--- src/rtl/angular_pkg.sv ---
// Shared constants for the angular-predictor product accumulator: default widths,
// rounding offset and the largest representable predicted sample.
package angular_pkg;

   localparam int PW    = 16;
   localparam int BW    = 8;
   localparam int SHIFT = 6;
   localparam int CW    = 6;

   function automatic int round_ofs(input int shift);
      return 32'sd1 << (shift - 32'sd1);
   endfunction

   function automatic int max_sample(input int bw);
      return (32'sd1 << bw) - 32'sd1;
   endfunction

   localparam int ROUND_OFS  = round_ofs(SHIFT);
   localparam int MAX_SAMPLE = max_sample(BW);

endpackage

--- src/rtl/angular_pred_accum_pipe_stage.sv ---
// Generic valid/ready register slice: loads whenever empty or when its own
// contents leave in the same cycle, so bubbles collapse and full throughput holds.
module pipe_stage
   import angular_pkg::*;
#(
   parameter int W = 8
) (
   input  logic         clk,
   input  logic         rst,
   input  logic         i_valid,
   output logic         o_ready,
   input  logic [W-1:0] i_data,
   output logic         o_valid,
   input  logic         i_ready,
   output logic [W-1:0] o_data
);

   logic         r_valid;
   logic [W-1:0] r_data;

   assign o_ready = !r_valid || i_ready;
   assign o_valid = r_valid;
   assign o_data  = r_data;

   // Slice register: payload only captured on an actual transfer in.
   always_ff @(posedge clk or posedge rst) begin
      if (rst) begin
         r_valid <= 1'b0;
         r_data  <= {W{1'b0}};
      end else if (o_ready) begin
         r_valid <= i_valid;
         if (i_valid) begin
            r_data <= i_data;
         end
      end
   end

endmodule

--- src/rtl/angular_pred_accum.sv ---
// Reduces four signed tap products per sample through a 3-slice pipeline, then
// rounds, normalises and clips to an unsigned predicted sample with block tracking.
module angular_pred_accum
   import angular_pkg::*;
#(
   parameter int PW    = angular_pkg::PW,
   parameter int BW    = angular_pkg::BW,
   parameter int SHIFT = angular_pkg::SHIFT,
   parameter int CW    = angular_pkg::CW
) (
   input  logic                 clk,
   input  logic                 rst,
   input  logic                 in_valid,
   output logic                 in_ready,
   input  logic                 in_last,
   input  logic signed [PW-1:0] p0,
   input  logic signed [PW-1:0] p1,
   input  logic signed [PW-1:0] p2,
   input  logic signed [PW-1:0] p3,
   output logic                 out_valid,
   input  logic                 out_ready,
   output logic [BW-1:0]        out_sample,
   output logic                 out_last,
   output logic [CW-1:0]        out_idx,
   output logic                 block_done
);

   // One guard bit beyond PW+2 so the rounding offset cannot wrap a full-scale sum.
   localparam int SW  = PW + 3;
   localparam int W1  = 2 * PW + 3;
   localparam int W2  = SW + 1;
   localparam int W3  = BW + 1;
   localparam int RND = round_ofs(SHIFT);
   localparam logic [BW-1:0] L_MAX = BW'(max_sample(BW));

   logic [PW:0]   w_s01;
   logic [PW:0]   w_s23;
   logic [W1-1:0] w_s1_d;
   logic [W1-1:0] w_s1_q;
   logic          w_s1_valid;
   logic          w_s2_ready;

   logic [PW:0]   w_s01_q;
   logic [PW:0]   w_s23_q;
   logic [SW-1:0] w_sum;
   logic [W2-1:0] w_s2_d;
   logic [W2-1:0] w_s2_q;
   logic          w_s2_valid;
   logic          w_s3_ready;

   logic signed [SW-1:0] w_shifted;
   logic [BW-1:0] w_clip;
   logic [W3-1:0] w_s3_d;
   logic [W3-1:0] w_s3_q;
   logic          w_out_fire;

   logic [CW-1:0] r_idx;
   logic          r_block_done;

   assign w_s01  = {p0[PW-1], p0} + {p1[PW-1], p1};
   assign w_s23  = {p2[PW-1], p2} + {p3[PW-1], p3};
   assign w_s1_d = {in_last, w_s01, w_s23};

   pipe_stage #(.W(W1)) u_s1 (
      .clk     (clk),
      .rst     (rst),
      .i_valid (in_valid),
      .o_ready (in_ready),
      .i_data  (w_s1_d),
      .o_valid (w_s1_valid),
      .i_ready (w_s2_ready),
      .o_data  (w_s1_q)
   );

   assign w_s01_q = w_s1_q[2*PW+1:PW+1];
   assign w_s23_q = w_s1_q[PW:0];
   assign w_sum   = {{2{w_s01_q[PW]}}, w_s01_q} + {{2{w_s23_q[PW]}}, w_s23_q} + SW'(RND);
   assign w_s2_d  = {w_s1_q[W1-1], w_sum};

   pipe_stage #(.W(W2)) u_s2 (
      .clk     (clk),
      .rst     (rst),
      .i_valid (w_s1_valid),
      .o_ready (w_s2_ready),
      .i_data  (w_s2_d),
      .o_valid (w_s2_valid),
      .i_ready (w_s3_ready),
      .o_data  (w_s2_q)
   );

   assign w_shifted = $signed(w_s2_q[SW-1:0]) >>> SHIFT;

   // Clip the normalised value into the unsigned sample range.
   always_comb begin
      w_clip = {BW{1'b0}};
      if (w_shifted[SW-1]) begin
         w_clip = {BW{1'b0}};
      end else if (|w_shifted[SW-2:BW]) begin
         w_clip = L_MAX;
      end else begin
         w_clip = w_shifted[BW-1:0];
      end
   end

   assign w_s3_d = {w_s2_q[W2-1], w_clip};

   pipe_stage #(.W(W3)) u_s3 (
      .clk     (clk),
      .rst     (rst),
      .i_valid (w_s2_valid),
      .o_ready (w_s3_ready),
      .i_data  (w_s3_d),
      .o_valid (out_valid),
      .i_ready (out_ready),
      .o_data  (w_s3_q)
   );

   assign out_last   = w_s3_q[BW];
   assign out_sample = w_s3_q[BW-1:0];
   assign w_out_fire = out_valid && out_ready;

   // Sample index within the block and the completion pulse after a last transfer.
   always_ff @(posedge clk or posedge rst) begin
      if (rst) begin
         r_idx        <= {CW{1'b0}};
         r_block_done <= 1'b0;
      end else begin
         r_block_done <= w_out_fire && out_last;
         if (w_out_fire) begin
            if (out_last) begin
               r_idx <= {CW{1'b0}};
            end else begin
               r_idx <= r_idx + {{(CW-1){1'b0}}, 1'b1};
            end
         end
      end
   end

   assign out_idx    = r_idx;
   assign block_done = r_block_done;

endmodule

--- config.mk ---
export PLATFORM = ihp-sg13g2
export DESIGN_NAME = angular_pred_accum
export DESIGN_NICKNAME = d
export VERILOG_FILES = /design/src/rtl/angular_pkg.sv /design/src/rtl/angular_pred_accum_pipe_stage.sv /design/src/rtl/angular_pred_accum.sv
export SDC_FILE = /design/constraint.sdc
export NUM_CORES = 1
export LEC_CHECK = 0
export ABC_AREA = 1
export BUFFER_PORTS_ARGS = -buffer_cell sg13g2_buf_1
export CAP_MARGIN = 20
export CELL_PAD_IN_SITES_DETAIL_PLACEMENT = 1
export CELL_PAD_IN_SITES_GLOBAL_PLACEMENT = 1
export CORE_ASPECT_RATIO = 0.75
export CORE_MARGIN = 25
export CORE_UTILIZATION = 46
export DETAILED_ROUTE_END_ITERATION = 8
export PLACE_DENSITY = 0.82
export SYNTH_ARGS = -nofsm -noshare
export SYNTH_HDL_FRONTEND = slang
export SYNTH_HIERARCHICAL = 1
export SYNTH_SLANG_ARGS = --single-unit
export TNS_END_PERCENT = 1
--- constraint.sdc ---
create_clock -name clk -period 2.3 [get_ports clk]
set_clock_uncertainty 0.1 [all_clocks]
set_input_delay 0 -clock clk [delete_from_list [all_inputs] [get_ports clk]]
set_output_delay 0 -clock clk [all_outputs]
set_load 0.005 [all_outputs]
# After elaboration in Yosys (flattened, before gate mapping)
# Index checks and enable logic that the tools add are counted.
# totals
elab_cells,28
in_bits,69
latchBits,0
reg_bits,74
mem_bits_ro,0
out_inout_bits,18
ram_bits,0
memories,0
# op_classes
div,0
n_bitwise,0
eq_ne,0
n_lt_le_gt_ge,0
reduce_logical,12
shifts,0
mux,3
n_addsub,5
n_mul,0
# op_table
operator,count
16-bit by 16-bit adder with 17-bit output,2
"18-bit by 7-bit adder with 19-bit output, second input constant",1
17-bit by 17-bit adder with 18-bit output,1
8-bit two-way mux,2
"6-bit by 1-bit adder with 6-bit output, second input constant",1
6-bit two-way mux,1
2-bit AND reduction,3
5-bit OR reduction,1
1-bit logical NOT,3
1-bit logical OR,3
1-bit logical AND,2

# Longest topological paths before layout
# Gate-level depths: netlist of run 1.
# logic_depth
ltp_word,5
ltp_mapped,21

# Cells and area by module
# Netlist of run 1, hierarchy kept.
# by_module_without_submodules
mod,cells_each,instances,area_each_um2
angular_pred_accum,430,1,4171.3
pipe_stage (u_s1),158,1,3146.2
pipe_stage (u_s2),92,1,1776.3
pipe_stage (u_s3),44,1,812.9

# Worst setup path after synthesis of run 1
# No wires, ideal clock.
# synth_timing
kind,register to register
startpoint,"reg u_s1.r_data[17], in the netlist u_s1/o_data[17]"
endpoint,"reg u_s2.r_data[15], in the netlist u_s2/o_data[15]"
required_time_ns,2.082
path_buffers,0
setup_slack_ns,0.591
stages_incl_launch_ff,21
arrival_ns,1.490
setup_ns,0.118
cell_sequence,dfrbpq_1 -> nand2_2 -> o21ai_1 -> nand2_1 -> nand2_2 -> and2_1 -> nand2_1 -> nand2b_1 -> nand3_1 -> nand2_2 -> nand3_1 -> nand2_2 -> nand2_1 -> nand2_1 -> nand2_1 -> nand2_2 -> nand2_1 -> nand2_1 -> xnor2_1 -> nand3_1 -> nand2_2
# synth_between
elab_chain_cells,2
# synth_lines
item,line_no,text
"start, declared",angular_pred_accum_pipe_stage.sv:19,logic [W-1:0] r_data;
"start signal, assigned",angular_pred_accum_pipe_stage.sv:29,r_data <= {W{1'b0}};
"start signal, assigned",angular_pred_accum_pipe_stage.sv:33,r_data <= i_data;
17-bit by 17-bit adder with 18-bit output,angular_pred_accum.sv:77,"assign w_sum = {{2{w_s01_q[PW]}}, w_s01_q} + {{2{w_s23_q[PW]}}, w_s23_q} + SW'(RND);"
18-bit by 7-bit adder with 19-bit output,angular_pred_accum.sv:77,
named net w_sum[15],angular_pred_accum.sv:45,logic [SW-1:0] w_sum;
"end signal, assigned",angular_pred_accum_pipe_stage.sv:29,
"end signal, assigned",angular_pred_accum_pipe_stage.sv:33,
"end, declared",angular_pred_accum_pipe_stage.sv:19,
# The timed path passes the listed nets, and every way through them passes these cells.
# A chain may end at the register's enable or synchronous reset.

# Worst setup path after layout of run 1
# layout_timing
startpoint,in p2[0]
endpoint,"reg u_s1.r_data[16], in the netlist u_s1/o_data[16]"
# layout_between
elab_chain_cells,1
# layout_lines
item,line_no,text
"start, declared",angular_pred_accum.sv:18,"input logic signed [PW-1:0] p2,"
16-bit by 16-bit adder with 17-bit output,angular_pred_accum.sv:61,"assign w_s23 = {p2[PW-1], p2} + {p3[PW-1], p3};"
named net w_s23[16],angular_pred_accum.sv:37,logic [PW:0] w_s23;
# The timed path passes the listed nets, and every way through them passes these cells.

==> metrics.txt, run 1 <==
Post-Synthesis Cells 693; WP data required 2.38 ns; routed vias 4,709; die width 215 um; Placeable Area 19,800 sq um; relative slew slack 75.6%; pwr dens 473 nW/um^2; critical-path maximum fanout 3; total global routing overflow 0; failing checks max-fanout violations; HP Class input pin to flop; total net switching power 1460 uW; WS Path Type input pin to flop; Leak 0.522 uW; post-layout minimum cycle time 2.16 ns; maxcap violations 0; synthesized net count 762; post-synthesis cell area 9340 sq um; final hold vios 0; Placer Congestion 0.490; CTS root buffer buf_8; Comb pwr share 27.6%; share of post-route cells with drive strength above 1 17.2%; Die ar. 37,200 sq um; post-DP HPWL 15,500 um; final net count 912; initial core utilization 47.2%; Die Y 173 um; status complete, but fails checks; RSZ-0062 raised after global routing yes; clock sink count 68; Net Sw Frac 27.8%; GRT Overall Usage 7.49%; syn avg cell area 13.5 sq um; clock slew at reported path FFs 0.03 ns; CTS tree built; vias in the first global route 5,104; fin area 11,100 sq um; Max rail drop VDD 8480 uV; CP endpoint kind flop; most frequent cells in the layout 151 x nand2_1, 121 x nand2_2, 119 x buf_1, 79 x nand3_1, 70 x inv_1; Boundary Pins 87; drt initial violations 262; row count 32; internal power 3790 uW; Worst Max-Slew Pin Slew 0.611 ns; H-tree depth 4; overall routed net length 20,300 um; port buffer count 86; first drt pass iteration count 4; Critical Path Source Type input pin; CP arrival 2.24 ns; Flop pwr share 43.9%; n_taps 0; post-route DRC violation count 0; largest net degree at the start of global routing 17; initial antenna violation count 0; Detail Route Antenna Nets 0; per-cell routed wire length 23.8 um; final worst path period share 93.7%; Area after DPL 9710 sq um; Fmax achieved 464 MHz; Yosys warning count 6; max-fanout violation count 1; Clk pwr share 28.5%; # setup viols final 0; clock latency on the worst-skew pair 0.29 ns; first-pass GRT wire length 33,000 um; setup TNS 0 ns; Area Growth Syn to Fin 18.7%; Inserted Clock Buffers 17; Antenna Cells 0; worst hold slack 0.00965 ns; post-CTS sizing 0; Final Max Slew Viols 0; Via density 5.52; clk buf depth 2; most common cell after layout, fill and taps aside nand2_1
[what timing repair did]
item | 4_1_cts | 5_1_grt
hold endpoints to repair | 25 | 0
setup buffers | 0 | 3
hold buffers | 34 | 0
setup endpoints to repair | 0 | 2
[through the flow]
step / total power [uW] / instances / setup WS, ns / util (%)
2_1_floorplan: 3380 / 693 / 0.729 / -
3_3_place_gp: 3600 / 788 / 0.561 / 49.0
3_5_place_dp: 3680 / 788 / 0.451 / 49.0
4_1_cts: 5280 / 851 / 0.103 / 56.0
5_1_grt: 5530 / 853 / -0.0537 / 56.0
6_report: 5250 / 853 / 0.144 / 56.0
[critical path, stage by stage]
cell and delay [ns]:
dlygate4sd3_1 0.35, buf_1 0.10, nand2_2 0.07, o21ai_1 0.13, nand2_1 0.10, nand3_1 0.07
nand3_1 0.07, nand3_1 0.07, nand3_1 0.11, nand2b_1 0.09, nand3_1 0.10, nand2_2 0.07
nand2_1 0.06, nand2b_1 0.06, nand2_1 0.07, nand2_2 0.05, nand2_1 0.07, nand3_1 0.07
nand2_1 0.06, dlygate4sd3_1 0.38, nand3_1 0.05, nand2_2 0.05
[power groups by stage]
stage	Sequential (uW)	Combinational, uW	Clock, uW
6_report	2300	1450	1500
5_1_grt	2340	1630	1570
4_1_cts	2300	1460	1520
3_5_place_dp	2310	1360	0
3_3_place_gp	2300	1310	0
2_1_floorplan	2260	1110	0
[cell type report]
type                    instances  area, sq um
clock buffers                  17          749
inverters                      61          341
repair buffers                153         1410
clock inverters                12         65.3
fillers                      1436         8710
multi-input cells             542         5190
flip-flops and latches         68         3330
[flip-flops by register name, summed over array words and instances, names as in the netlist]
name,cells
u_s2/o_valid,1
u_s3/o_valid,1
u_s2/o_data,14
u_s1/o_data,35
block_done,1
u_s1/o_valid,1
u_s3/o_data,9
out_idx,6
[worst paths after layout]
path | from | endpoint | slack, ns | depth (start not counted)
hold reg to reg | u_s3/o_data[2] | u_s3/o_data[2] | 0.18 | 2
min in group asynchronous | rst | u_s3/o_data[8] | 0.32 | 3
setup / recovery | p2[0] | u_s1/o_data[16] | 0.14 | 22
setup reg to reg | u_s1/o_data[5] | u_s2/o_data[17] | 0.35 | 19
max in group asynchronous | rst | u_s1/o_data[2] | 1.23 | 5
hold / removal | p3[2] | u_s1/o_data[2] | 0.01 | 5
[routing by layer]
| layer | vias up | GRT usage, % | wire length (um) |
|---|---|---|---|
| Metal1 | 2523 | - | - |
| Metal2 | 2125 | 20.3 | 12100 |
| Metal3 | 61 | 10.6 | 7890 |
| Metal4 | 0 | 0 | 383 |
| Metal5 | - | 0 | 0 |
No activity file was read; power rests on OpenSTA's default activity.
==> run 2: changes to the inputs <==
- CTS_CLUSTER_SIZE: unset -> 8
- PLACE_DENSITY: 0.82 -> unset
- PLACE_DENSITY_LB_ADDON: unset -> 0.25
==> run 2 against run 1 <==
Net effect:
- the flow still finishes with violations (max-fanout violations)
- utilization down 0.30 points
- highest routed layer unchanged
- global-route usage down 0.38 points
- maximum frequency up 0.49%
- hold slack worse by 0.0047 ns
- clock power about the same
- combinational power down 3%
- critical endpoint is now u_s1/o_data[33]
==> metrics.txt, run 2 (synthesized netlist as in run 1, its figures left out) <==
HP Class input pin to flop; relative slew slack 74.6% (-0.99 points); max reg flops 35 (unchanged); final worst path period share 93.3% (-0.46 points); die width 215 um (unchanged); Boundary Pins 87 (unchanged); CTS tree built; most frequent cells in the layout 149 x nand2_1, 123 x nand2_2, 120 x buf_1, 79 x nand3_1, 70 x inv_1; internal power 3780 uW (-0.27%); Via density 5.45 (-1.4%); first drt pass iteration count 4 (unchanged); vias in the first global route 5,051 (-1.0%); first-pass GRT wire length 31,500 um (-4.6%); failing checks max-fanout violations; # setup viols final 0 (unchanged); Antenna Cells 0 (unchanged); critical-path maximum fanout 3 (unchanged); Placer Congestion 0.499 (+1.8%); Leak 0.525 uW (+0.47%); maxcap violations 0 (unchanged); Die Y 173 um (unchanged); post-layout worst setup margin 0.154 ns (+0.0105 ns); overall routed net length 19,100 um (-5.9%); initial antenna violation count 0 (unchanged); Critical Path Source Type input pin; GRT Overall Usage 7.12% (-0.38 points); Comb pwr share 27.1% (-0.5 points); pwr dens 471 nW/um^2 (-0.56%); Tot Pwr 5190 uW (-1.1%); status complete, but fails checks; WS Path Type input pin to flop; post-route DRC violation count 0 (unchanged); largest net degree at the start of global routing 17 (unchanged); total net switching power 1410 uW (-3.3%); most common cell after layout, fill and taps aside nand2_1; CTS root buffer buf_8; per-cell routed wire length 22.5 um (-5.5%); post-DP HPWL 15,300 um (-1.3%); DP Worst Slack 0.469 ns (+0.0177 ns); clock latency on the worst-skew pair 0.29 ns (about the same); CP endpoint kind flop; Flop pwr share 44.3% (+0.4 points); routed vias 4,623 (-1.8%); Die ar. 37,200 sq um (unchanged); Worst Max-Slew Pin Slew 0.636 ns (+0.0249 ns); CP arrival 2.22 ns (-0.02 ns); n_taps 0 (unchanged); H-tree depth 4 (unchanged); drt initial violations 205 (-22%); initial core utilization 47.2% (unchanged); Area Growth Syn to Fin 18.0%; port buffer count 86 (unchanged); fillers 1,447 (+0.77%); Detail Route Antenna Nets 0 (unchanged); max-fanout violation count 1 (unchanged); Final Max Slew Viols 0 (unchanged); post-layout minimum cycle time 2.15 ns (-0.0105 ns); clock slew at reported path FFs 0.03 ns (about the same); total global routing overflow 0 (unchanged); Placeable Area 19,800 sq um (unchanged); final hold vios 0 (unchanged); row count 32 (unchanged); WP data required 2.37 ns (about the same); clock sink count 68 (unchanged); Fmax achieved 466 MHz (+0.49%); final net count 908 (-0.44%); Max rail drop VDD 5820 uV (-31%); Clk pwr share 28.6% (about the same); share of post-route cells with drive strength above 1 17.4% (+0.20 points); clk buf depth 2 (unchanged); Inserted Clock Buffers 17 (unchanged); Net Sw Frac 27.2% (-0.61 points)
## run 2: stage by stage
step           utilization (%)  instance area, sq um  hold slack (ns)  TNS [ns]  cells
6_report                  55.7                 11000          0.00495         0    849
3_3_place_gp              49.0                  9710            0.105         0    788
5_1_grt                   55.7                 11000           0.0223   -0.0422    849
3_5_place_dp              49.0                  9710            0.107         0    788
2_1_floorplan                -                  9340           0.0164         0    693
4_1_cts                   55.5                 11000         0.000123         0    846
## run 2: timing repair
action / in CTS / in global routing
setup endpoints to repair: 0 / 2
hold endpoints to repair: 23 / 0
setup buffers: 0 / 5
gates resized for setup: 0 / 2
hold buffers: 29 / 0
## run 2: metal layers
layer,part of all wire [%],routed length [um],up-vias,track usage (%)
Metal1,-,-,2514,-
Metal2,59,11200,2052,18.7
Metal3,40,7710,57,10.6
Metal4,1.1,215,0,0
Metal5,0,0,-,0
## run 2: final timing paths
kind                            startpoint              end  slack, ns  cells past startpoint
setup / recovery                     p0[0]  u_s1/o_data[33]       0.15                     23
hold / removal                       p0[2]  u_s1/o_data[20]      0.005                      6
setup reg to reg           u_s1/o_data[22]  u_s2/o_data[18]       0.40                     19
hold reg to reg             u_s3/o_data[2]   u_s3/o_data[2]       0.18                      2
max in group asynchronous              rst   u_s1/o_data[5]       1.23                      5
min in group asynchronous              rst     u_s3/o_valid       0.28                      3
## run 2: worst max-delay path, stage by stage
cell           delay, ns
dlygate4sd3_1       0.38
nand2_2             0.06
o21ai_1             0.16
nand2_2             0.08
nand2_2             0.05
nand2_2             0.06
nand2_2             0.05
nand3_1             0.09
nand3_1             0.07
nand3_1             0.13
nand2_2             0.06
nand3_1             0.10
nand2_2             0.07
nand2_2             0.06
nand2_2             0.05
nand2_2             0.06
nand2_2             0.04
nand2_1             0.05
nand2_1             0.05
nand2_1             0.05
dlygate4sd3_1       0.39
nand3_1             0.06
nand2_2             0.05
## run 2: final cells by class
class                      count  area [sq um]  share of cell area, %
multi-input combinational    542          5190                   47.1
clock inverter                12          65.3                  0.592
inverter                      61           341                   3.09
clock buffer                  17           749                   6.80
timing repair buffer         149          1340                   12.2
sequential                    68          3330                   30.2
## run 2: power by group through the flow
stage               sequential, uW  combinational (uW)  clock (uW)
global route                  2340                1590        1560
CTS                           2310                1420        1510
floorplan                     2260                1110           0
global placement              2300                1310           0
detailed placement            2310                1360           0
finish                        2300                1410        1480
==> run 3: changes to the inputs <==
- CELL_PAD_IN_SITES_DETAIL_PLACEMENT: 1 -> 0
==> run 3 against run 2 <==
Net effect:
- the run still ends with max-fanout violations unresolved
- clock power about the same
- utilization rose by 1.5 points
- sequential share of layout area is 0.81 points lower
- worst setup slack better by 0.012 ns
- combinational power hardly changed
- non-clock buffer count rose by 20
- die area unchanged
- final cell count grew 2.4%
- sequential power about the same
- count of clock-buffer cells in the layout unchanged
- via count decreased by 3.0%
- critical path type unchanged
- largest power group unchanged
- highest routed layer unchanged
==> metrics.txt, run 3 (synthesized netlist as in run 1, its figures left out) <==
status complete, but fails checks; failing checks max-fanout violations; H-tree depth 4 (unchanged); HP Class input pin to flop; worst hold stages 6 (unchanged); critical-path maximum fanout 2 (-1); n_taps 0 (unchanged); most common cell after layout, fill and taps aside nand2_1; Endpoint, Worst Hold u_s1/o_data[5]; clock latency on the worst-skew pair 0.29 ns (about the same); final hold vios 0 (unchanged); most frequent cells in the layout 148 x nand2_1, 124 x nand2_2, 123 x buf_1, 79 x nand3_1, 70 x inv_1; Fmax achieved 469 MHz (+0.57%); overall routed net length 16,400 um (-14%); port buffer count 86 (unchanged); die width 215 um (unchanged); setup TNS 0 ns (unchanged); drt initial violations 165 (-20%); Placeable Area 19,800 sq um (unchanged); WP data required 2.38 ns (about the same); Via density 5.16 (-5.2%); max-fanout violation count 1 (unchanged); Tot Pwr 5180 uW (-0.25%); per-cell routed wire length 18.8 um (-16%); Worst Max-Slew Pin Slew 0.601 ns (-0.0352 ns); Area Growth Syn to Fin 21.3%; largest net degree at the start of global routing 17 (unchanged); pwr dens 457 nW/um^2 (-2.9%); max reg flops 35 (unchanged); RSZ-0062 raised after global routing no; total global routing overflow 0 (unchanged); final worst path period share 92.8% (-0.53 points); placed instance count 788 (unchanged); Final Max Slew Viols 0 (unchanged); fillers 1,127 (-22%); CTS root buffer buf_8; WL Metal4 154 um (-28%); WS Path Type input pin to flop; reg2reg end u_s2/o_data[15]; initial core utilization 47.2% (unchanged); fin cells 869 (+2.4%); clock slew at reported path FFs 0.03 ns (about the same); Placer Congestion 0.499 (unchanged); Antenna Cells 0 (unchanged); post-layout minimum cycle time 2.13 ns (-0.0122 ns); hold_sp p3[4]; row count 32 (unchanged); Max rail drop VDD 68,600 uV (+1100%); initial antenna violation count 0 (unchanged); post-DP HPWL 13,300 um (-13%); share of post-route cells with drive strength above 1 17.1% (-0.29 points); first drt pass iteration count 4 (unchanged); relative slew slack 76.0% (+1.4 points); vias in the first global route 4,750 (-6.0%); first-pass GRT wire length 27,100 um (-14%); maxcap violations 0 (unchanged); # setup viols final 0 (unchanged); DRT Metal2 WL 8900 um (-20%); final net count 928 (+2.2%); CTS tree built; Leak 0.605 uW (+15%); Reg-to-Reg Start u_s1/o_data[18]; clock sink count 68 (unchanged); GRT Overall Usage 6.13% (-0.98 points); Die Y 173 um (unchanged); post-route DRC violation count 0 (unchanged); Detail Route Antenna Nets 0 (unchanged); routed vias 4,486 (-3.0%); Boundary Pins 87 (unchanged); top layer in use Metal4; clk buf depth 2 (unchanged); Inserted Clock Buffers 17 (unchanged); CP arrival 2.21 ns (about the same); register-to-register setup slack 0.55 ns (+0.15 ns); WL Metal3 7290 um (-5.4%); Post-Route Utilization 57.2% (+1.5 points); Critical Path Source Type input pin; Reg2Reg Depth 20 (+1); Die ar. 37,200 sq um (unchanged); CP endpoint kind flop
## run 3: cell types whose count changed in the layout (fill, tap and decap cells not counted), sizes merged
cell         delta
buf             +3
dlygate4sd3    +17
## run 3: critical path: stages
cell and delay, ns:
dlygate4sd3_1 0.35, buf_1 0.10, nand2_2 0.07, o21ai_1 0.11, nand2_1 0.09, nand3_1 0.06
nand3_1 0.08, nand3_1 0.06, nand3_1 0.12, nand2_2 0.06, nand2b_1 0.06, nand3_1 0.04
o21ai_1 0.04, dlygate4sd3_1 0.39, xor2_1 0.10, dlygate4sd3_1 0.38, nand3_1 0.05, nand2_1 0.05
## run 3: report_power, final
part	internal, uW	switching (uW)
sequential	2110	189
combinational	647	747
clock	1050	431
## run 3: cell type report
| cell class | count | area [sq um] | area share (%) |
|---|---|---|---|
| clock buffers | 17 | 749 | 6.62 |
| clock inverters | 12 | 65.3 | 0.577 |
| inverters | 61 | 341 | 3.01 |
| multi-input cells | 542 | 5200 | 45.9 |
| flip-flops and latches | 68 | 3330 | 29.4 |
| repair buffers | 169 | 1640 | 14.5 |
## run 3: what timing repair did
action | CTS | global route
setup buffers | 0 | 7
hold endpoints to repair | 28 | 0
hold buffers | 46 | 0
resized for setup | 0 | 3
endpoints found under the setup margin | 0 | 4
## run 3: how the worst max path moves through the flow
stage	from	endpoint	slack (ns)	cells after the start
6_report	p3[0]	u_s1/o_data[9]	0.17	18
5_1_grt	p3[0]	u_s1/o_data[9]	0.009	18
4_1_cts	p3[0]	u_s1/o_data[9]	0.16	18
3_5_place_dp	p1[0]	u_s1/o_data[31]	0.50	21
3_3_place_gp	p1[0]	u_s1/o_data[31]	0.54	21
2_1_floorplan	u_s1/o_data[5]	u_s2/o_data[16]	0.73	17
## run 3: metrics by stage
stage	setup WS [ns]	cell area, sq um	hold slack [ns]
2_1_floorplan	0.729	9340	0.0164
5_1_grt	0.00865	11300	0.0336
3_3_place_gp	0.538	9710	0.105
3_5_place_dp	0.496	9710	0.108
4_1_cts	0.161	11300	0.000492
6_report	0.167	11300	0.00926
## run 3: routing by layer
layer	GRT usage, %	vias to the layer above
Metal1	-	2550
Metal2	15.1	1899
Metal3	9.95	37
Metal4	0	0
Metal5	0	-
